## config.mk

```make
export PLATFORM = asap7
export DESIGN_NAME = mem_access_sequencer_flat
export DESIGN_NICKNAME = d
export VERILOG_FILES = /design/src/rtl/mem_access_sequencer_pkg.sv /design/src/rtl/mem_access_sequencer_if.sv /design/src/rtl/mem_access_sequencer_access_decode.sv /design/src/rtl/mem_access_sequencer.sv /design/src/flat_wrapper.sv
export SDC_FILE = /design/constraint.sdc
export NUM_CORES = 1
export LEC_CHECK = 0
export ABC_AREA = 0
export BUFFER_PORTS_ARGS = -buffer_cell BUFx3_ASAP7_75t_R
export CAP_MARGIN = 25
export CORE_ASPECT_RATIO = 1.25
export CORE_MARGIN = 1
export CORE_UTILIZATION = 45
export CORNER = TC
export CTS_CLUSTER_SIZE = 8
export DETAILED_ROUTE_END_ITERATION = 8
export HOLD_SLACK_MARGIN = 10.0
export PLACE_DENSITY = 0.8
export SLEW_MARGIN = 20
export SYNTH_ARGS = -nofsm -noshare
export SYNTH_HDL_FRONTEND = slang
export SYNTH_HIERARCHICAL = 1
export SYNTH_MINIMUM_KEEP_SIZE = 0
export SYNTH_SLANG_ARGS = --single-unit
export TNS_END_PERCENT = 20
```

## constraint.sdc

```tcl
# times in ps, capacitances in fF
create_clock -name phi1 -period 215 [get_ports phi1]
set_input_delay 21.5 -clock phi1 [delete_from_list [all_inputs] [get_ports phi1]]
set_output_delay 21.5 -clock phi1 [all_outputs]
set_load 1 [all_outputs]
```

## src/rtl/mem_access_sequencer_pkg.sv

```systemverilog
// mem_access_sequencer_pkg
//   Shared definitions for the data-memory sequencer and its opcode decoder:
//   default datapath widths, access-kind encodings and sequencer states.
//   Optional build macro used by the sequencer: RMW_DUMMY_WRITE_EN.
package mem_access_sequencer_pkg;

  localparam int unsigned DEF_REG_WIDTH  = 8;
  localparam int unsigned DEF_ADDR_WIDTH = 16;

  typedef enum logic [2:0] {
    ACC_NONE,
    ACC_IMM,
    ACC_LOAD,
    ACC_STORE,
    ACC_RMW
  } acc_kind_e;

  typedef enum logic [2:0] {
    ST_IDLE,
    ST_READ,
    ST_WAIT_RD,
    ST_DUMMY_WR,
    ST_WRITE,
    ST_DONE
  } seq_state_e;

endpackage

```

## src/rtl/mem_access_sequencer_if.sv

```systemverilog
// mem_access_sequencer_if
//   Bundles the fetcher handshake, register/ALU operand path and the
//   synchronous data-memory bus around the sequencer.
//   master : sequencer side (drives memory strobes, operand, done, status)
//   slave  : environment side (fetcher, register file, ALU, memory)
interface mem_access_sequencer_if
  import mem_access_sequencer_pkg::*;
#(
  parameter int unsigned REG_WIDTH  = DEF_REG_WIDTH,
  parameter int unsigned ADDR_WIDTH = DEF_ADDR_WIDTH
);
  logic                  instruction_ready;
  logic [REG_WIDTH-1:0]  instruction_in;
  logic [ADDR_WIDTH-1:0] addr_in;
  logic [REG_WIDTH-1:0]  imm_in;
  logic [REG_WIDTH-1:0]  store_data;
  logic [REG_WIDTH-1:0]  mem_rdata;
  logic [REG_WIDTH-1:0]  alu_result;
  logic [ADDR_WIDTH-1:0] mem_addr;
  logic [REG_WIDTH-1:0]  mem_wdata;
  logic                  mem_we;
  logic                  mem_re;
  logic [REG_WIDTH-1:0]  operand_out;
  logic                  operand_valid;
  logic                  instruction_done;
  logic                  busy;
  logic                  overrun_err;

  modport master (
    input  instruction_ready, instruction_in, addr_in, imm_in, store_data,
           mem_rdata, alu_result,
    output mem_addr, mem_wdata, mem_we, mem_re, operand_out, operand_valid,
           instruction_done, busy, overrun_err
  );

  modport slave (
    output instruction_ready, instruction_in, addr_in, imm_in, store_data,
           mem_rdata, alu_result,
    input  mem_addr, mem_wdata, mem_we, mem_re, operand_out, operand_valid,
           instruction_done, busy, overrun_err
  );

endinterface

```

## src/rtl/mem_access_sequencer_access_decode.sv

```systemverilog
// access_decode
//   Combinational 6502 opcode -> data-memory access kind classifier.
//   Ports:
//     opcode : 8-bit opcode (aaa = [7:5], bbb = [4:2], cc = [1:0])
//     kind   : ACC_NONE / ACC_IMM / ACC_LOAD / ACC_STORE / ACC_RMW
//   Classes are tested in priority order IMM, STORE, RMW, LOAD, NONE.
module access_decode
  import mem_access_sequencer_pkg::*;
(
  input  logic [7:0] opcode,
  output acc_kind_e  kind
);

  logic [2:0] aaa;
  logic [2:0] bbb;
  logic [1:0] cc;
  logic       bbb_odd;
  logic       is_imm;
  logic       is_store;
  logic       is_rmw;
  logic       is_load;

  assign aaa     = opcode[7:5];
  assign bbb     = opcode[4:2];
  assign cc      = opcode[1:0];
  // {001,011,101,111}: zero page, absolute and their indexed forms
  assign bbb_odd = bbb[0];

  always_comb begin
    is_imm   = ((cc == 2'b01) && (bbb == 3'b010)) ||
               (opcode == 8'hA0) || (opcode == 8'hA2) ||
               (opcode == 8'hC0) || (opcode == 8'hE0);

    is_store = (aaa == 3'b100) &&
               (((cc == 2'b01) && (bbb != 3'b010)) ||
                ((cc != 2'b01) && ((bbb == 3'b001) || (bbb == 3'b011) ||
                                   (bbb == 3'b101))));

    is_rmw   = (cc == 2'b10) && (aaa != 3'b100) && (aaa != 3'b101) && bbb_odd;

    is_load  = ((cc == 2'b01) && (aaa != 3'b100)) ||
               ((cc == 2'b10) && (aaa == 3'b101) && bbb_odd) ||
               ((cc == 2'b00) &&
                ((aaa == 3'b001) || (aaa == 3'b101) ||
                 (aaa == 3'b110) || (aaa == 3'b111)) &&
                ((bbb == 3'b001) || (bbb == 3'b011))) ||
               ((cc == 2'b00) && (aaa == 3'b101) &&
                ((bbb == 3'b101) || (bbb == 3'b111)));

    kind = ACC_NONE;
    if (is_imm)        kind = ACC_IMM;
    else if (is_store) kind = ACC_STORE;
    else if (is_rmw)   kind = ACC_RMW;
    else if (is_load)  kind = ACC_LOAD;
  end

endmodule

```

## src/rtl/mem_access_sequencer.sv

```systemverilog
// mem_access_sequencer
//   Data-memory phase of a 6502 instruction. Accepts a decoded instruction on
//   the rising edge of instruction_ready, runs the load/store/read-modify-write
//   sequence against a 1-cycle-latency synchronous memory, presents the operand
//   to the ALU/register file and pulses instruction_done back to the fetcher.
//   Ports:
//     phi1    : clock, all state updates on the rising edge
//     reset_n : asynchronous active-low reset; cancels any transaction
//     bus     : mem_access_sequencer_if.master (handshake, operand, memory bus)
//   Build macro:
//     RMW_DUMMY_WRITE_EN : RMW rewrites the original value (DUMMY_WR) before
//                          the modified value, as the original 6502 does.
//   Strobes and data outputs decode straight from registered state so a reset
//   removes them asynchronously with no partial write.
module mem_access_sequencer
  import mem_access_sequencer_pkg::*;
#(
  parameter int unsigned REG_WIDTH  = DEF_REG_WIDTH,
  parameter int unsigned ADDR_WIDTH = DEF_ADDR_WIDTH
) (
  input  logic                   phi1,
  input  logic                   reset_n,
  mem_access_sequencer_if.master bus
);

  seq_state_e            state_q, state_d;
  acc_kind_e             kind_q, kind_d;
  acc_kind_e             dec_kind;
  logic [ADDR_WIDTH-1:0] addr_q, addr_d;
  logic [REG_WIDTH-1:0]  imm_q, imm_d;
  logic                  ready_dly_q, ready_dly_d;
  logic                  overrun_q, overrun_d;
  logic                  ready_rise;
`ifdef RMW_DUMMY_WRITE_EN
  logic [REG_WIDTH-1:0]  data_q, data_d;
`endif

  access_decode u_access_decode (
    .opcode (bus.instruction_in[7:0]),
    .kind   (dec_kind)
  );

  always_ff @(posedge phi1 or negedge reset_n) begin
    if (!reset_n) begin
      state_q     <= ST_IDLE;
      kind_q      <= ACC_NONE;
      addr_q      <= '0;
      imm_q       <= '0;
      ready_dly_q <= 1'b0;
      overrun_q   <= 1'b0;
`ifdef RMW_DUMMY_WRITE_EN
      data_q      <= '0;
`endif
    end else begin
      state_q     <= state_d;
      kind_q      <= kind_d;
      addr_q      <= addr_d;
      imm_q       <= imm_d;
      ready_dly_q <= ready_dly_d;
      overrun_q   <= overrun_d;
`ifdef RMW_DUMMY_WRITE_EN
      data_q      <= data_d;
`endif
    end
  end

  always_comb begin
    ready_rise  = bus.instruction_ready & ~ready_dly_q;

    state_d     = state_q;
    kind_d      = kind_q;
    addr_d      = addr_q;
    imm_d       = imm_q;
    ready_dly_d = bus.instruction_ready;
    overrun_d   = overrun_q;
`ifdef RMW_DUMMY_WRITE_EN
    data_d      = data_q;
`endif

    bus.mem_addr         = '0;
    bus.mem_wdata        = '0;
    bus.mem_we           = 1'b0;
    bus.mem_re           = 1'b0;
    bus.operand_out      = '0;
    bus.operand_valid    = 1'b0;
    bus.instruction_done = 1'b0;
    bus.busy             = (state_q != ST_IDLE);
    bus.overrun_err      = overrun_q;

    // A new instruction arriving anywhere but IDLE (DONE included) is dropped.
    if (ready_rise && (state_q != ST_IDLE)) overrun_d = 1'b1;

    case (state_q)
      ST_IDLE: begin
        if (ready_rise) begin
          kind_d = dec_kind;
          addr_d = bus.addr_in;
          imm_d  = bus.imm_in;
          case (dec_kind)
            ACC_LOAD, ACC_RMW: state_d = ST_READ;
            ACC_STORE:         state_d = ST_WRITE;
            default:           state_d = ST_DONE;
          endcase
        end
      end

      ST_READ: begin
        bus.mem_addr = addr_q;
        bus.mem_re   = 1'b1;
        state_d      = ST_WAIT_RD;
      end

      ST_WAIT_RD: begin
        bus.mem_addr      = addr_q;
        bus.operand_out   = bus.mem_rdata;
        bus.operand_valid = 1'b1;
        if (kind_q == ACC_RMW) begin
`ifdef RMW_DUMMY_WRITE_EN
          data_d  = bus.mem_rdata;
          state_d = ST_DUMMY_WR;
`else
          state_d = ST_WRITE;
`endif
        end else begin
          state_d = ST_DONE;
        end
      end

      ST_DUMMY_WR: begin
        bus.mem_addr = addr_q;
        bus.mem_we   = 1'b1;
`ifdef RMW_DUMMY_WRITE_EN
        // Rewrite the fetched value while capturing the ALU result.
        bus.mem_wdata = data_q;
        data_d        = bus.alu_result;
`endif
        state_d = ST_WRITE;
      end

      ST_WRITE: begin
        bus.mem_addr = addr_q;
        bus.mem_we   = 1'b1;
        if (kind_q == ACC_RMW) begin
`ifdef RMW_DUMMY_WRITE_EN
          bus.mem_wdata = data_q;
`else
          bus.mem_wdata = bus.alu_result;
`endif
        end else begin
          bus.mem_wdata = bus.store_data;
        end
        state_d = ST_DONE;
      end

      ST_DONE: begin
        bus.mem_addr         = addr_q;
        bus.instruction_done = 1'b1;
        if (kind_q == ACC_IMM) begin
          bus.operand_out   = imm_q;
          bus.operand_valid = 1'b1;
        end
        state_d = ST_IDLE;
      end

      default: state_d = ST_IDLE;
    endcase
  end

endmodule

```

## src/flat_wrapper.sv

```systemverilog
// flat-port wrapper written by rule: the top's interface ports become plain ports
module mem_access_sequencer_flat import mem_access_sequencer_pkg::*;
#(
  parameter int unsigned REG_WIDTH  = DEF_REG_WIDTH,
  parameter int unsigned ADDR_WIDTH = DEF_ADDR_WIDTH
)
  (phi1, reset_n, bus_instruction_ready, bus_instruction_in, bus_addr_in, bus_imm_in, bus_store_data, bus_mem_rdata, bus_alu_result, bus_mem_addr, bus_mem_wdata, bus_mem_we, bus_mem_re, bus_operand_out, bus_operand_valid, bus_instruction_done, bus_busy, bus_overrun_err);
  mem_access_sequencer_if #(.REG_WIDTH(REG_WIDTH), .ADDR_WIDTH(ADDR_WIDTH)) bus_i ();
  input  logic phi1;
  input  logic reset_n;
  input wire logic [$bits(bus_i.instruction_ready)-1:0] bus_instruction_ready;
  input wire logic [$bits(bus_i.instruction_in)-1:0] bus_instruction_in;
  input wire logic [$bits(bus_i.addr_in)-1:0] bus_addr_in;
  input wire logic [$bits(bus_i.imm_in)-1:0] bus_imm_in;
  input wire logic [$bits(bus_i.store_data)-1:0] bus_store_data;
  input wire logic [$bits(bus_i.mem_rdata)-1:0] bus_mem_rdata;
  input wire logic [$bits(bus_i.alu_result)-1:0] bus_alu_result;
  output wire logic [$bits(bus_i.mem_addr)-1:0] bus_mem_addr;
  output wire logic [$bits(bus_i.mem_wdata)-1:0] bus_mem_wdata;
  output wire logic [$bits(bus_i.mem_we)-1:0] bus_mem_we;
  output wire logic [$bits(bus_i.mem_re)-1:0] bus_mem_re;
  output wire logic [$bits(bus_i.operand_out)-1:0] bus_operand_out;
  output wire logic [$bits(bus_i.operand_valid)-1:0] bus_operand_valid;
  output wire logic [$bits(bus_i.instruction_done)-1:0] bus_instruction_done;
  output wire logic [$bits(bus_i.busy)-1:0] bus_busy;
  output wire logic [$bits(bus_i.overrun_err)-1:0] bus_overrun_err;
  assign bus_i.instruction_ready = bus_instruction_ready;
  assign bus_i.instruction_in = bus_instruction_in;
  assign bus_i.addr_in = bus_addr_in;
  assign bus_i.imm_in = bus_imm_in;
  assign bus_i.store_data = bus_store_data;
  assign bus_i.mem_rdata = bus_mem_rdata;
  assign bus_i.alu_result = bus_alu_result;
  assign bus_mem_addr = bus_i.mem_addr;
  assign bus_mem_wdata = bus_i.mem_wdata;
  assign bus_mem_we = bus_i.mem_we;
  assign bus_mem_re = bus_i.mem_re;
  assign bus_operand_out = bus_i.operand_out;
  assign bus_operand_valid = bus_i.operand_valid;
  assign bus_instruction_done = bus_i.instruction_done;
  assign bus_busy = bus_i.busy;
  assign bus_overrun_err = bus_i.overrun_err;
  mem_access_sequencer #(.REG_WIDTH(REG_WIDTH), .ADDR_WIDTH(ADDR_WIDTH)) u_core (.phi1(phi1), .reset_n(reset_n), .bus(bus_i));
endmodule
```

Word-level counts from Yosys, hierarchy flattened
Cells that the tools add are included.

Bits in registers: 32. Input port bits: 59. Output and inout bits: 38. Word-level logic and storage cells: 93.

Eq/ne operators: 31. Mux-type cells: 18. Bitwise gates (word level): 2. Reduce and logical (&&, ||, !) cells: 36.

Operators by type and width (count): 8-bit equality test, second input constant (4); 3-bit equality test, second input constant (10); 8-bit two-way mux (3); 3-bit by 2-bit equality test with 1-bit output, second input constant (6); 16-bit two-way mux (1); 8-bit case mux with 2 select lines (1); 1-bit logical AND (15); 3-bit case mux with 5 select lines (1); 1-bit logical OR (14); 3-bit by 1-bit equality test with 1-bit output, second input constant (4); 3-bit two-way mux (4); 3-bit inequality test, second input constant (2); 3-bit case mux with 2 select lines (1); 1-bit two-way mux (5); 5-bit OR reduction (1); 2-bit by 1-bit inequality test with 1-bit output, second input constant (2); 2-bit OR reduction (2); 3-bit logical NOT (1); 3-bit by 2-bit inequality test with 1-bit output, second input constant (1); 3-bit nonzero test (1); 2-bit by 1-bit equality test with 1-bit output, second input constant (1); 2-bit equality test, second input constant (1); 2-bit logical NOT (1); 2-bit two-way mux (1); other kinds (4) (4).

Logic depth before layout (Yosys ltp)
Gate-level depths: netlist of the first run.

Depth after elaboration: 17. Depth in mapped cells: 9. Mapped depth without buffers: 9.

Cells and area by module
Netlist of the first run, hierarchy kept.

By module, submodules not included: mem_access_sequencer (times used 1, cells each 189, area an instance 26.915 um^2, seq. area each 12.131 um^2); access_decode (times used 1, cells each 27, area an instance 2.449 um^2, seq. area each 0.000 um^2).

Least setup slack after synthesis of the first run
OpenSTA, ideal clock, no wires.

Path type: register to output. From: reg u_core.state_q[2]. To: out bus_operand_out[0]. Data arrival time: 209.2 ps. Required time: 193.5 ps. Slack: -15.7 ps. Cell stages (with the launch flop): 5. Buffers on the path: 0. Path through: DFFASRHQNx1 > INVx1 > AND3x4 > AND4x2 > AO22x2.

Word-level cells in the longest chain between the ends: 2. Elaborated cells on any way between the ends: 3. Classes of those cells: 2 x eq/ne; 1 x mux.

RTL lines: start, declared (RTL line mem_access_sequencer.sv:26) `seq_state_e state_q, state_d;`; start signal, assigned (RTL line mem_access_sequencer.sv:55) `state_q <= state_d;`; 3-bit equality test / 3-bit by 2-bit equality test with 1-bit output (equally long branches) (RTL line mem_access_sequencer.sv:93) `case (state_q)`; 8-bit case mux with 2 select lines * (RTL line mem_access_sequencer.sv:93); end, declared (RTL line flat_wrapper.sv:22) `output wire logic [$bits(bus_i.operand_out)-1:0] bus_operand_out;`.

Every way passes the cells marked *; elsewhere a longest branch is shown, timed or not.

Worst setup path after layout of the first run
From: reg u_core.state_q[2]. To: out bus_operand_out[5].

Same word-level chain as after synthesis.

==> Flow_metrics.wiki, run 1 <==
{| class="wikitable"
! Metric !! Value
|-
| Outcome || finished with violations
|-
| Failing checks || setup timing
|-
| Synthesized area divided by synthesized cell count || 0.1359 um2
|-
| Worst skew pair latency || 51 ps
|-
| Post-Layout Cell Count || between 400 and 500
|-
| Worst path buffer plus inverter count || 2
|-
| Share of the yosys chip area belonging to registers || 0.4131
|-
| X dimension of the die || 9.225 um
|-
| Worst setup path category || reg -> out
|-
| Chain of cells forming the critical path || INVx2, AND3x4, AND4x2, AO22x2, BUFx3
|-
| Worst-path maximum fanout || 5
|-
| Boundary Pins || 97
|-
| Total number of H-tree levels || 2
|-
| Max Cap Violations || 0
|-
| Total overflow reported by the global router || 0
|-
| Die Y-Extent || roughly 11 um
|-
| Unrepaired setup endpoints after global routing || true
|-
| CP Data Required Time || slightly below 200 ps
|-
| Total routed wire length on the M2 layer || about 220 um
|-
| Area occupied by multi-input gates || 14.68 um2
|-
| Total wirelength of the detailed-routed design || 692 um
|-
| Vias in the first global route || between 2,000 and 3,000
|-
| Synthesis-stage register bit count || 32
|-
| F_max || 3509 MHz
|-
| Count of TritonRoute iterations in the first routing pass || 2
|-
| GR Util All Layers || 0.08855
|-
| Average routed wire per standard cell || roughly 1.4 um
|-
| Fin worst setup slack || -70.02 ps
|-
| Largest net degree at the start of global routing || 33
|-
| Vias per cell || between 5 and 6
|-
| Final weighted congestion of routability-driven global placement || approximately 0.53
|-
| Number of library cell types mapped by synthesis || 31
|-
| CTS tree || built
|-
| Number of port buffers || 96
|-
| Number of slew-limit violations in the final report || 0
|-
| Clk Tree Root Cell || BUFx2_ASAP7_75t_R
|-
| Cell with the largest stage delay on the worst path || DFFASRHQNx1_ASAP7_75t_R
|-
| Sort of element at the start of the critical path || register
|-
| TritonCTS sink count || 32
|-
| Deepest clock path buffer count || 2
|-
| CORE AREA || around 64 um2
|-
| Power per cell area || between 20,000 and 30,000 mW/mm2
|-
| Top metal layer carrying routed signals || M5
|-
| Total number of placement rows || 33
|-
| Final Critical Period || 285.0 ps
|-
| Number of cells in the design after placement || 424
|-
| Mapped Cells || 216
|-
| Combined area of all synthesized cells || 29.36 um2
|-
| Total DRC errors in the routed layout || 0
|-
| Slew margin rel. || 0.5619
|-
| Worst Skew || 4.529 ps
|-
| Total via count in the routed design || around 2,700
|-
| Delay of the slowest cell on the worst path || 75 ps
|-
| Count of warnings emitted by yosys || 34
|-
| Residual antenna-violating net count after detailed routing || 0
|-
| Arr. time, crit path || between 200 and 300 ps
|-
| Post-Place Setup Slack || -33.21 ps
|-
| Post-Route Setup TNS || -2672 ps
|-
| Leakage power || between 40 and 50 nW
|-
| Maximum ir drop on the vdd rail || 0.006674 V
|-
| Endpoint kind of the worst setup timing path || output pin
|-
| Reg clk slew, reported paths || 30 ps
|-
| Initial Utilization || 0.4589
|-
| First-pass GRT wire length || approximately 1.2 mm
|-
| Least-Margin Pin Slew || ~140 ps
|-
| Detail Placement HPWL || 524.8 um
|-
| Initial DRC Count || 30
|-
| # diodes || 0
|-
| Sequential standard cell area || 12.13 um2
|-
| Net count, final || about 490
|-
| Crit-path leading delay family || flip-flops
|-
| WL M4 || 61 um
|-
| Routed wl M3 || 360 um
|-
| Share of layout cells above drive strength 1 || 0.6253
|-
| Total die area || 101.8 um2
|-
| Classification of the worst-slack hold path || in -> reg
|-
| Hold Fails Final Rpt || 0
|-
| Fraction of the cycle the final worst path needs || 1.326
|-
| Number of buffers created by CTS || 5
|-
| Area growth syn-to-layout || 61.62%
|-
| Final Setup Violations || 64
|-
| Fill cell count || 337
|}
-- layout make-up --
type,count,area share
multi-input cells,148,0.3094
clock inverters,1,0.001536
well taps,66,0.04055
inverters,26,0.02550
flip-flops and latches,32,0.2556
tie cells,32,0.02949
clock buffers,7,0.01352
repair buffers,181,0.3244
-- worst reg2reg max path: stages, from the launching register on --
cell and delay [ps]:
DFFASRHQNx1_ASAP7_75t_R 81, AND3x2_ASAP7_75t_R 39, BUFx3_ASAP7_75t_R 20, AND2x4_ASAP7_75t_R 25, BUFx6f_ASAP7_75t_R 27, NOR2x1_ASAP7_75t_R 15
AO21x2_ASAP7_75t_R 26
-- power breakdown --
group / total (W) / internal (W) / switching [W]
combinational: 0.000719 / 0.000431 / 0.000288
clock: 0.000109 / 0.0000494 / 0.0000594
sequential: 0.000359 / 0.000288 / 0.0000714
total: 0.00119 / 0.000768 / 0.000419
-- logic make-up after synthesis --
family	Yosys count	share of synthesized area
xor gates and xnor gates	1	0.005462
and+or+nand+nor	85	0.2622
other	1	0.001490
DFF	32	0.4131
AOI/OAI and AO/OA	61	0.2234
buffers and inverters	36	0.09434
-- layout by cell type, fill, tap and decap left out --
cell type	count
AND2x2_ASAP7_75t_R	19
AND2x4_ASAP7_75t_R	1
AND3x1_ASAP7_75t_R	7
AND3x2_ASAP7_75t_R	2
AND3x4_ASAP7_75t_R	2
AND4x2_ASAP7_75t_R	3
AO21x1_ASAP7_75t_R	13
AO21x2_ASAP7_75t_R	22
AO22x1_ASAP7_75t_R	1
AO22x2_ASAP7_75t_R	8
AO32x1_ASAP7_75t_R	1
AOI211x1_ASAP7_75t_R	1
AOI21x1_ASAP7_75t_R	1
BUFx10_ASAP7_75t_R	1
BUFx2_ASAP7_75t_R	60
BUFx3_ASAP7_75t_R	121
BUFx6f_ASAP7_75t_R	6
DFFASRHQNx1_ASAP7_75t_R	32
INVx1_ASAP7_75t_R	22
INVx2_ASAP7_75t_R	3
INVx3_ASAP7_75t_R	2
NAND2x1_ASAP7_75t_R	5
NOR2x1_ASAP7_75t_R	42
OA211x2_ASAP7_75t_R	2
OA21x2_ASAP7_75t_R	11
OAI21x1_ASAP7_75t_R	1
OR2x2_ASAP7_75t_R	2
OR3x1_ASAP7_75t_R	1
OR3x2_ASAP7_75t_R	1
OR4x1_ASAP7_75t_R	1
TIEHIx1_ASAP7_75t_R	32
XOR2x2_ASAP7_75t_R	1
-- per-layer routing --
layer  vias up  track usage
M5           0      0.04485
M7           -            0
M4          65      0.02650
M2        1383       0.1656
M6           0            0
M1        1095            -
M3         181       0.1941
-- path summary, 6_finish.rpt --
kind                                        startpoint                      to  slack, ps  cells after the start
worst min-delay path             bus_instruction_in[0]        u_core/kind_q[2]         16                      4
min in group asynchronous                      reset_n       u_core/state_q[2]         17                      3
max in group asynchronous                      reset_n         u_core/imm_q[1]        161                      3
worst max register to register       u_core/state_q[1]         u_core/imm_q[3]        -22                      6
worst max-delay path                 u_core/state_q[2]      bus_operand_out[5]        -70                      5
worst min register to register  u_core/bus.overrun_err  u_core/bus.overrun_err         68                      2
-- stage by stage --
stage / util / hold slack, ps / cell area, um2 / power, W
after CTS: 0.7403 / 10.57 / 47.37 / 0.001188
final: 0.7416 / 16.40 / 47.46 / 0.001187
after global routing: 0.7416 / 15.30 / 47.46 / 0.001236
after floorplan: - / 0.3373 / 30.82 / 0.0008011
after detailed placement: 0.6566 / 26.40 / 42.02 / 0.001032
after global placement: 0.6566 / 26.34 / 42.02 / 0.001024
-- state kept, by name (all words and copies together), names as in the netlist --
name,flops
u_core/addr_q,16
u_core/imm_q,8
u_core/kind_q,3
u_core/state_q,3
u_core/bus.overrun_err,1
u_core/ready_dly_q,1
-- synthesized netlist by cell type --
cell type / count / area (um2)
INVx3_ASAP7_75t_R: 1 / 0.07290
AND3x2_ASAP7_75t_R: 1 / 0.1021
TIEHIx1_ASAP7_75t_R: 1 / 0.04374
OR4x1_ASAP7_75t_R: 1 / 0.1021
OR3x1_ASAP7_75t_R: 2 / 0.1750
AO22x2_ASAP7_75t_R: 8 / 1.166
AND3x4_ASAP7_75t_R: 1 / 0.2041
AO21x2_ASAP7_75t_R: 22 / 2.245
AND2x2_ASAP7_75t_R: 19 / 1.662
OAI21x1_ASAP7_75t_R: 1 / 0.1166
AO21x1_ASAP7_75t_R: 13 / 1.137
BUFx4f_ASAP7_75t_R: 1 / 0.1166
AND4x2_ASAP7_75t_R: 2 / 0.2333
INVx2_ASAP7_75t_R: 2 / 0.1166
BUFx2_ASAP7_75t_R: 2 / 0.1458
AOI21x1_ASAP7_75t_R: 1 / 0.1166
XOR2x2_ASAP7_75t_R: 1 / 0.1604
NOR2x1_ASAP7_75t_R: 42 / 3.674
AO22x1_ASAP7_75t_R: 1 / 0.1312
NAND2x1_ASAP7_75t_R: 5 / 0.4374
INVx1_ASAP7_75t_R: 23 / 1.006
OR2x2_ASAP7_75t_R: 2 / 0.1750
DFFASRHQNx1_ASAP7_75t_R: 32 / 12.13
AND2x4_ASAP7_75t_R: 1 / 0.1458
OA21x2_ASAP7_75t_R: 11 / 1.123
AOI211x1_ASAP7_75t_R: 1 / 0.1750
BUFx12f_ASAP7_75t_R: 4 / 1.050
AO32x1_ASAP7_75t_R: 1 / 0.1166
OA211x2_ASAP7_75t_R: 2 / 0.2333
AND3x1_ASAP7_75t_R: 9 / 0.7873
BUFx3_ASAP7_75t_R: 3 / 0.2624
-- what timing repair did --
item	in CTS	in global routing
cloned	1	0
setup buffers	6	0
gates resized for setup	4	1
setup endpoints to repair	64	65
pin swaps	14	2
hold buffers	53	1
hold endpoints to repair	59	1
No activity file was read; power rests on OpenSTA's default activity.
==> inputs of run 2 (changes only) <==
--- a/config.mk
+++ b/config.mk
@@ -15,7 +15,7 @@
 export CTS_CLUSTER_SIZE = 8
 export DETAILED_ROUTE_END_ITERATION = 8
 export HOLD_SLACK_MARGIN = 10.0
-export PLACE_DENSITY = 0.8
+export PLACE_DENSITY_LB_ADDON = 0.12
 export SLEW_MARGIN = 20
 export SYNTH_ARGS = -nofsm -noshare
 export SYNTH_HDL_FRONTEND = slang
==> run 2 against run 1 <==
  * The run still ends with setup timing unresolved
  * Global-route usage is 0.49 points lower
  * Die area stayed put
  * Clock power hardly changed
  * Critical path depth stayed put
  * Final cell count stayed put
  * Sequential share of layout area hardly changed
  * Count of clock-buffer cells in the layout stayed put
  * Largest cell class unchanged
==> Flow_metrics.wiki, run 2 (same netlist as run 1, synthesis figures left out) <==
{| class="wikitable"
! Metric !! Value
|-
| Worst skew pair latency || 50 ps (about the same)
|-
| Worst-path maximum fanout || 5 (unchanged)
|-
| Total overflow reported by the global router || 0 (unchanged)
|-
| Number of cell instances on the worst register-to-register path || 6 (unchanged)
|-
| X dimension of the die || 9.225 um (unchanged)
|-
| Capture point of the worst reg-to-reg path || u_core/imm_q[3]
|-
| Fraction of the cycle the final worst path needs || 1.320 (-0.005206)
|-
| Total number of H-tree levels || 2 (unchanged)
|-
| Hold Fails Final Rpt || 0 (unchanged)
|-
| Net count, final || 485 (unchanged)
|-
| Worst path buffer plus inverter count || 2 (unchanged)
|-
| Classification of the worst-slack hold path || in -> reg
|-
| Boundary Pins || 97 (unchanged)
|-
| Unrepaired setup endpoints after global routing || true
|-
| Least-Margin Pin Slew || 138.9 ps (-1.330 ps)
|-
| Top metal layer carrying routed signals || M5
|-
| Total die area || 101.8 um2 (unchanged)
|-
| Residual antenna-violating net count after detailed routing || 0 (unchanged)
|-
| Flip-flop count of the largest register after layout || 16 (unchanged)
|-
| F_max || 3522 MHz (+0.39%)
|-
| Slew margin rel. || 0.5660 (+0.004155)
|-
| Delay of the slowest cell on the worst path || 78 ps (+2 ps)
|-
| Average routed wire per standard cell || 1.333 um (-5.1%)
|-
| Share of layout cells above drive strength 1 || 0.6253 (unchanged)
|-
| Failing checks || setup timing
|-
| Number of slew-limit violations in the final report || 0 (unchanged)
|-
| Total via count in the routed design || 2,652 (-2.6%)
|-
| # diodes || 0 (unchanged)
|-
| Post-Route Setup TNS || -2357 ps (+315.2 ps)
|-
| Most frequent standard cell in the layout excluding fill and tap cells || BUFx3_ASAP7_75t_R
|-
| WL M4 || 61 um (unchanged)
|-
| Vias per cell || 5.379 (-2.6%)
|-
| Summed area of non-filler cells in the final layout || 47.53 um2 (+0.15%)
|-
| Area growth syn-to-layout || 61.87%
|-
| Launching point of the worst reg2reg path || u_core/state_q[0]
|-
| Total DRC errors in the routed layout || 0 (unchanged)
|-
| GR Util All Layers || 0.08362 (-0.004935)
|-
| Number of port buffers || 96 (unchanged)
|-
| Endpoint kind of the worst setup timing path || output pin
|-
| Arr. time, crit path || 262 ps (about the same)
|-
| Crit-path leading delay family || flip-flops
|-
| Power per cell area || 25,250 mW/mm2 (+0.94%)
|-
| Worst Skew || 3.767 ps (-0.7613 ps)
|-
| First-pass GRT wire length || 1.134 mm (-3.5%)
|-
| Leakage power || 41.37 nW (+0.81%)
|-
| Max Cap Violations || 0 (unchanged)
|-
| Total wirelength of the detailed-routed design || 657 um (-5.1%)
|-
| Final total power || 0.001200 W (+1.1%)
|-
| Largest registers || u_core/addr_q (16), u_core/imm_q (8)
|-
| Count of TritonRoute iterations in the first routing pass || 4 (+2)
|-
| Endpoint of the worst setup timing path || bus_operand_out[6]
|-
| CP Data Required Time || 194 ps (about the same)
|-
| Outcome || finished with violations
|-
| Routed wl M3 || 314 um (-13%)
|-
| Die Y-Extent || 11.03 um (unchanged)
|-
| Final Critical Period || 283.9 ps (-1.119 ps)
|-
| Flop2flop setup slack || -12 ps (+10 ps)
|-
| Clk Tree Root Cell || BUFx2_ASAP7_75t_R
|-
| Total number of placement rows || 33 (unchanged)
|-
| Number of buffers created by CTS || 5 (unchanged)
|-
| Total number of cells along the worst setup path || 5 (unchanged)
|-
| Register name with the most flops || u_core/addr_q
|-
| Placed Instance Area || 42.52 um2 (+1.2%)
|-
| Final Setup Violations || 64 (unchanged)
|-
| Chain of cells forming the critical path || INVx2, AND3x4, AND4x2, AO22x2, BUFx3
|-
| CTS tree || built
|-
| Deepest clock path buffer count || 2 (unchanged)
|-
| Fin worst setup slack || -68.90 ps (+1.119 ps)
|-
| Reg clk slew, reported paths || 30 ps (about the same)
|-
| Detail Placement HPWL || 498.7 um (-5.0%)
|-
| CORE AREA || 63.99 um2 (unchanged)
|-
| Total routed wire length on the M2 layer || 240 um (+9.6%)
|-
| Maximum ir drop on the vdd rail || 0.005743 V (-14%)
|-
| Cell with the largest stage delay on the worst path || DFFASRHQNx1_ASAP7_75t_R
|-
| Start point of the critical path || u_core/state_q[2]
|-
| Commonest cells after routing, fill and taps aside || BUFx3_ASAP7_75t_R (119), BUFx2_ASAP7_75t_R (59), NOR2x1_ASAP7_75t_R (42), DFFASRHQNx1_ASAP7_75t_R (32), TIEHIx1_ASAP7_75t_R (32)
|-
| Final weighted congestion of routability-driven global placement || 0.5286 (+0.44%)
|-
| Initial Utilization || 0.4589 (unchanged)
|-
| Sort of element at the start of the critical path || register
|-
| Vias in the first global route || 2,721 (-2.4%)
|-
| Initial DRC Count || 32 (+6.7%)
|-
| Largest net degree at the start of global routing || 33 (unchanged)
|-
| TritonCTS sink count || 32 (unchanged)
|-
| Worst setup path category || reg -> out
|}
## run 2: worst min-delay path, stage by stage
cell and delay (ps):
BUFx2_ASAP7_75t_R 15, BUFx3_ASAP7_75t_R 16, INVx1_ASAP7_75t_R 8, NAND2x1_ASAP7_75t_R 8, OA21x2_ASAP7_75t_R 15
## run 2: what timing repair did
| item | in CTS | in global routing |
|---|---|---|
| endpoints found under the setup margin | 64 | 65 |
| gates cloned | 2 | 0 |
| hold buffers | 52 | 1 |
| endpoints found under the hold margin | 58 | 1 |
| gates resized for setup | 6 | 2 |
| setup buffers | 1 | 0 |
| pin swaps | 3 | 0 |
## run 2: worst min path at each step
stage | from | to | cells after the start
after floorplan | reset_n | u_core/addr_q[0] | 0
after global placement | bus_instruction_ready | u_core/ready_dly_q | 1
after detailed placement | bus_instruction_ready | u_core/ready_dly_q | 1
after CTS | bus_instruction_in[1] | u_core/kind_q[2] | 3
after global routing | bus_addr_in[15] | u_core/addr_q[15] | 5
final | bus_addr_in[15] | u_core/addr_q[15] | 5
## run 2: area by class of cell
class	count	area, um2
clock buffer	7	0.6124
clock inverter	1	0.08748
fill	337	16.46
inverter	26	1.210
multi-input combinational	148	14.58
sequential	32	12.13
tap	66	1.925
tie	32	1.400
timing repair buffer	181	15.59
## run 2: per-stage QoR
step	utilization	setup slack, ps	instances	hold slack, ps
global placement	0.6644	-29.97	429	26.29
global route	0.7428	-78.71	493	11.84
detailed placement	0.6644	-35.69	429	26.53
CTS	0.7407	-69.81	492	10.23
floorplan	-	-7.335	247	0.3373
finish	0.7428	-68.90	493	14.10
## run 2: where the power goes
part	switching, W	internal (W)
combinational	0.000285	0.000451
clock	0.0000602	0.0000459
sequential	0.0000706	0.000288
total	0.000416	0.000784
## run 2: routing by layer
layer	track usage	vias to the layer above
M1	-	1095
M2	0.1675	1336
M3	0.1782	163
M4	0.02769	58
M5	0.03364	0
M6	0	0
M7	0	-
==> inputs of run 3 (changes only) <==
--- a/config.mk
+++ b/config.mk
@@ -16,7 +16,7 @@
 export DETAILED_ROUTE_END_ITERATION = 8
 export HOLD_SLACK_MARGIN = 10.0
 export PLACE_DENSITY_LB_ADDON = 0.12
-export SLEW_MARGIN = 20
+export SLEW_MARGIN = 0
 export SYNTH_ARGS = -nofsm -noshare
 export SYNTH_HDL_FRONTEND = slang
 export SYNTH_HIERARCHICAL = 1
==> constraint.sdc (replaced) <==
# times in ps, capacitances in fF
create_clock -name phi1 -period 295 [get_ports phi1]
set_input_delay 29.5 -clock phi1 [delete_from_list [all_inputs] [get_ports phi1]]
set_output_delay 29.5 -clock phi1 [all_outputs]
set_load 1 [all_outputs]
==> run 3 against run 2 <==
  * The run still ends with setup timing unresolved
  * Via count down 2.0%
  * Final cell count is 5.3% lower
  * Sequential power shrank 26%
  * Largest cell class is now multi-input combinational cells
==> Flow_metrics.wiki, run 3 (same netlist as run 1, synthesis figures left out) <==
{| class="wikitable"
! Metric !! Value
|-
| Vias per cell || 5.567 (+3.5%)
|-
| Worst Skew || 5.604 ps (+1.837 ps)
|-
| Total DRC errors in the routed layout || 0 (unchanged)
|-
| Register name with the most flops || u_core/addr_q
|-
| Fill cell count || 359 (+6.5%)
|-
| Failing checks || setup timing
|-
| Final Critical Period || 300.8 ps
|-
| Count of TritonRoute iterations in the first routing pass || 2 (-2)
|-
| Fin worst setup slack || -5.835 ps (+63.07 ps)
|-
| Least-Margin Pin Slew || 156.3 ps (+17.41 ps)
|-
| Final Setup Violations || 8 (-88%)
|-
| Final weighted congestion of routability-driven global placement || 0.5291 (about the same)
|-
| Clk Tree Root Cell || BUFx2_ASAP7_75t_R
|-
| GR Util All Layers || 0.08070 (-0.002916)
|-
| Total overflow reported by the global router || 0 (unchanged)
|-
| Endpoint kind of the worst setup timing path || output pin
|-
| Cell with the largest stage delay on the worst path || DFFASRHQNx1_ASAP7_75t_R
|-
| Average routed wire per standard cell || 1.469 um (+10%)
|-
| CORE AREA || 63.99 um2 (unchanged)
|-
| Worst setup path category || reg -> out
|-
| # diodes || 0 (unchanged)
|-
| Clk pwr share || 0.099 (+0.011)
|-
| CP Data Required Time || 266 ps (+72 ps)
|-
| Chain of cells forming the critical path || BUFx3, AND3x4, AND4x2, AO22x2, BUFx3
|-
| Power per cell area || 18,250 mW/mm2 (-28%)
|-
| Share of power burned in combinational logic || 0.577 (-0.036)
|-
| Initial DRC Count || 15 (-53%)
|-
| Area growth syn-to-layout || 53.23%
|-
| Flip-flop count of the largest register after layout || 16 (unchanged)
|-
| Largest registers || u_core/addr_q (16), u_core/imm_q (8)
|-
| Switching power total || 0.0002961 W (-29%)
|-
| Total die area || 101.8 um2 (unchanged)
|-
| Residual antenna-violating net count after detailed routing || 0 (unchanged)
|-
| Sort of element at the start of the critical path || register
|-
| Max Cap Violations || 0 (unchanged)
|-
| Most frequent standard cell in the layout excluding fill and tap cells || BUFx3_ASAP7_75t_R
|-
| Sw Ratio || 0.3607 (+0.01428)
|-
| Final total power || 0.0008210 W (-32%)
|-
| Die Y-Extent || 11.03 um (unchanged)
|-
| Share of power burned in registers || 0.324 (+0.025)
|-
| Deepest clock path buffer count || 2 (unchanged)
|-
| Hold Fails Final Rpt || 0 (unchanged)
|-
| Delay of the slowest cell on the worst path || 75 ps (-3 ps)
|-
| Maximum ir drop on the vdd rail || 0.004434 V (-23%)
|-
| Number of slew-limit violations in the final report || 0 (unchanged)
|-
| Initial Utilization || 0.4589 (unchanged)
|-
| Largest net degree at the start of global routing || 33 (unchanged)
|-
| Vias in the first global route || 2,478 (-8.9%)
|-
| Fraction of the cycle the final worst path needs || 1.020
|-
| Unrepaired setup endpoints after global routing || true
|-
| Detail Placement HPWL || 481.3 um (-3.5%)
|-
| Classification of the worst-slack hold path || in -> reg
|-
| Commonest cells after routing, fill and taps aside || BUFx3_ASAP7_75t_R (101), BUFx2_ASAP7_75t_R (57), NOR2x1_ASAP7_75t_R (42), DFFASRHQNx1_ASAP7_75t_R (32), TIEHIx1_ASAP7_75t_R (32)
|-
| Most used cell, CP || BUFx3_ASAP7_75t_R
|-
| Total via count in the routed design || 2,600 (-2.0%)
|-
| CTS tree || built
|-
| Worst skew pair latency || 52 ps (+2 ps)
|-
| Post-Place Setup Slack || 26.34 ps (+62.03 ps)
|-
| Slew margin rel. || 0.5116 (-0.05439)
|-
| Outcome || finished with violations
|-
| Total wirelength of the detailed-routed design || 686 um (+4.4%)
|-
| First-pass GRT wire length || 1.075 mm (-5.2%)
|-
| Internal power component || 0.0005249 W (-33%)
|-
| Reg clk slew, reported paths || 32 ps (+2 ps)
|-
| Number of buffers created by CTS || 5 (unchanged)
|-
| Boundary Pins || 97 (unchanged)
|-
| X dimension of the die || 9.225 um (unchanged)
|-
| Total number of placement rows || 33 (unchanged)
|-
| TritonCTS sink count || 32 (unchanged)
|-
| Arr. time, crit path || 271 ps (+9 ps)
|-
| F_max || 3324 MHz
|-
| Share of layout cells above drive strength 1 || 0.6085 (-0.01681)
|-
| Number of port buffers || 96 (unchanged)
|-
| Worst-path maximum fanout || 5 (unchanged)
|-
| Net count, final || 459 (-5.4%)
|-
| Leakage power || 37.25 nW (-10%)
|-
| Total number of H-tree levels || 2 (unchanged)
|}
-- run 3: repair_timing --
| item | CTS | global route |
|---|---|---|
| hold buffers | 35 | 16 |
| gates resized for setup | 6 | 5 |
| endpoints found under the hold margin | 57 | 16 |
| gates cloned | 1 | 0 |
| setup buffers | 5 | 0 |
| endpoints found under the setup margin | 34 | 34 |
| pin swaps | 0 | 4 |
-- run 3: metal layers --
| layer | up-vias | GRT usage | wire length, um |
|---|---|---|---|
| M6 | 0 | 0 | 0 |
| M5 | 0 | 0.03156 | 34 |
| M7 | - | 0 | 0 |
| M3 | 162 | 0.1666 | 329 |
| M1 | 1043 | - | - |
| M4 | 48 | 0.03521 | 65 |
| M2 | 1347 | 0.1611 | 256 |
-- run 3: cell type report --
cell class                      instances  area (um2)  area share
Tap cell                               66       1.925     0.04277
Clock inverter                          1     0.07290    0.001620
Clock buffer                            7      0.6415     0.01426
Tie cell                               32       1.400     0.03111
Inverter                               26       1.239     0.02754
Sequential cell                        32       12.13      0.2696
Timing Repair Buffer                  155       12.99      0.2887
Multi-Input combinational cell        148       14.59      0.3244
-- run 3: power groups by stage --
stage / sequential (W) / combinational, W / clock (W)
after floorplan: 0.000265 / 0.000315 / 0
after global placement: 0.000271 / 0.000433 / 0
after detailed placement: 0.000271 / 0.000436 / 0
after CTS: 0.000265 / 0.000469 / 0.0000818
after global routing: 0.000271 / 0.000497 / 0.0000859
final: 0.000266 / 0.000474 / 0.0000810
-- run 3: final timing paths --
| check | from | end | slack (ps) | cells after the start |
|---|---|---|---|---|
| worst max register to register | u_core/state_q[1] | u_core/addr_q[4] | 48 | 5 |
| worst min register to register | u_core/bus.overrun_err | u_core/bus.overrun_err | 69 | 2 |
| worst max-delay path | u_core/state_q[1] | bus_operand_out[4] | -6 | 5 |
| max in group asynchronous | reset_n | u_core/addr_q[14] | 227 | 3 |
| worst min-delay path | bus_addr_in[14] | u_core/addr_q[14] | 14 | 3 |
| min in group asynchronous | reset_n | u_core/ready_dly_q | 26 | 3 |
-- run 3: per-stage QoR --
step                      setup TNS [ps]  hold slack [ps]  instances    util  cell area [um2]
after detailed placement               0            34.41        402  0.6227            39.85
after CTS                         -17.76            10.03        451  0.6835            43.74
after global placement                 0            34.23        402  0.6227            39.85
after floorplan                        0            8.337        247       -            30.72
final                             -27.85            14.29        467  0.7031            44.99
after global routing              -121.3            10.01        467  0.7031            44.99
-- run 3: worst max-delay path, delay by kind of cell (launching register included) --
kind | cells | cell delay [ps]
AOI/OAI and AO/OA | 1 | 25
buffers and inverters | 2 | 44
and+or+nand+nor | 2 | 73
DFF | 1 | 75
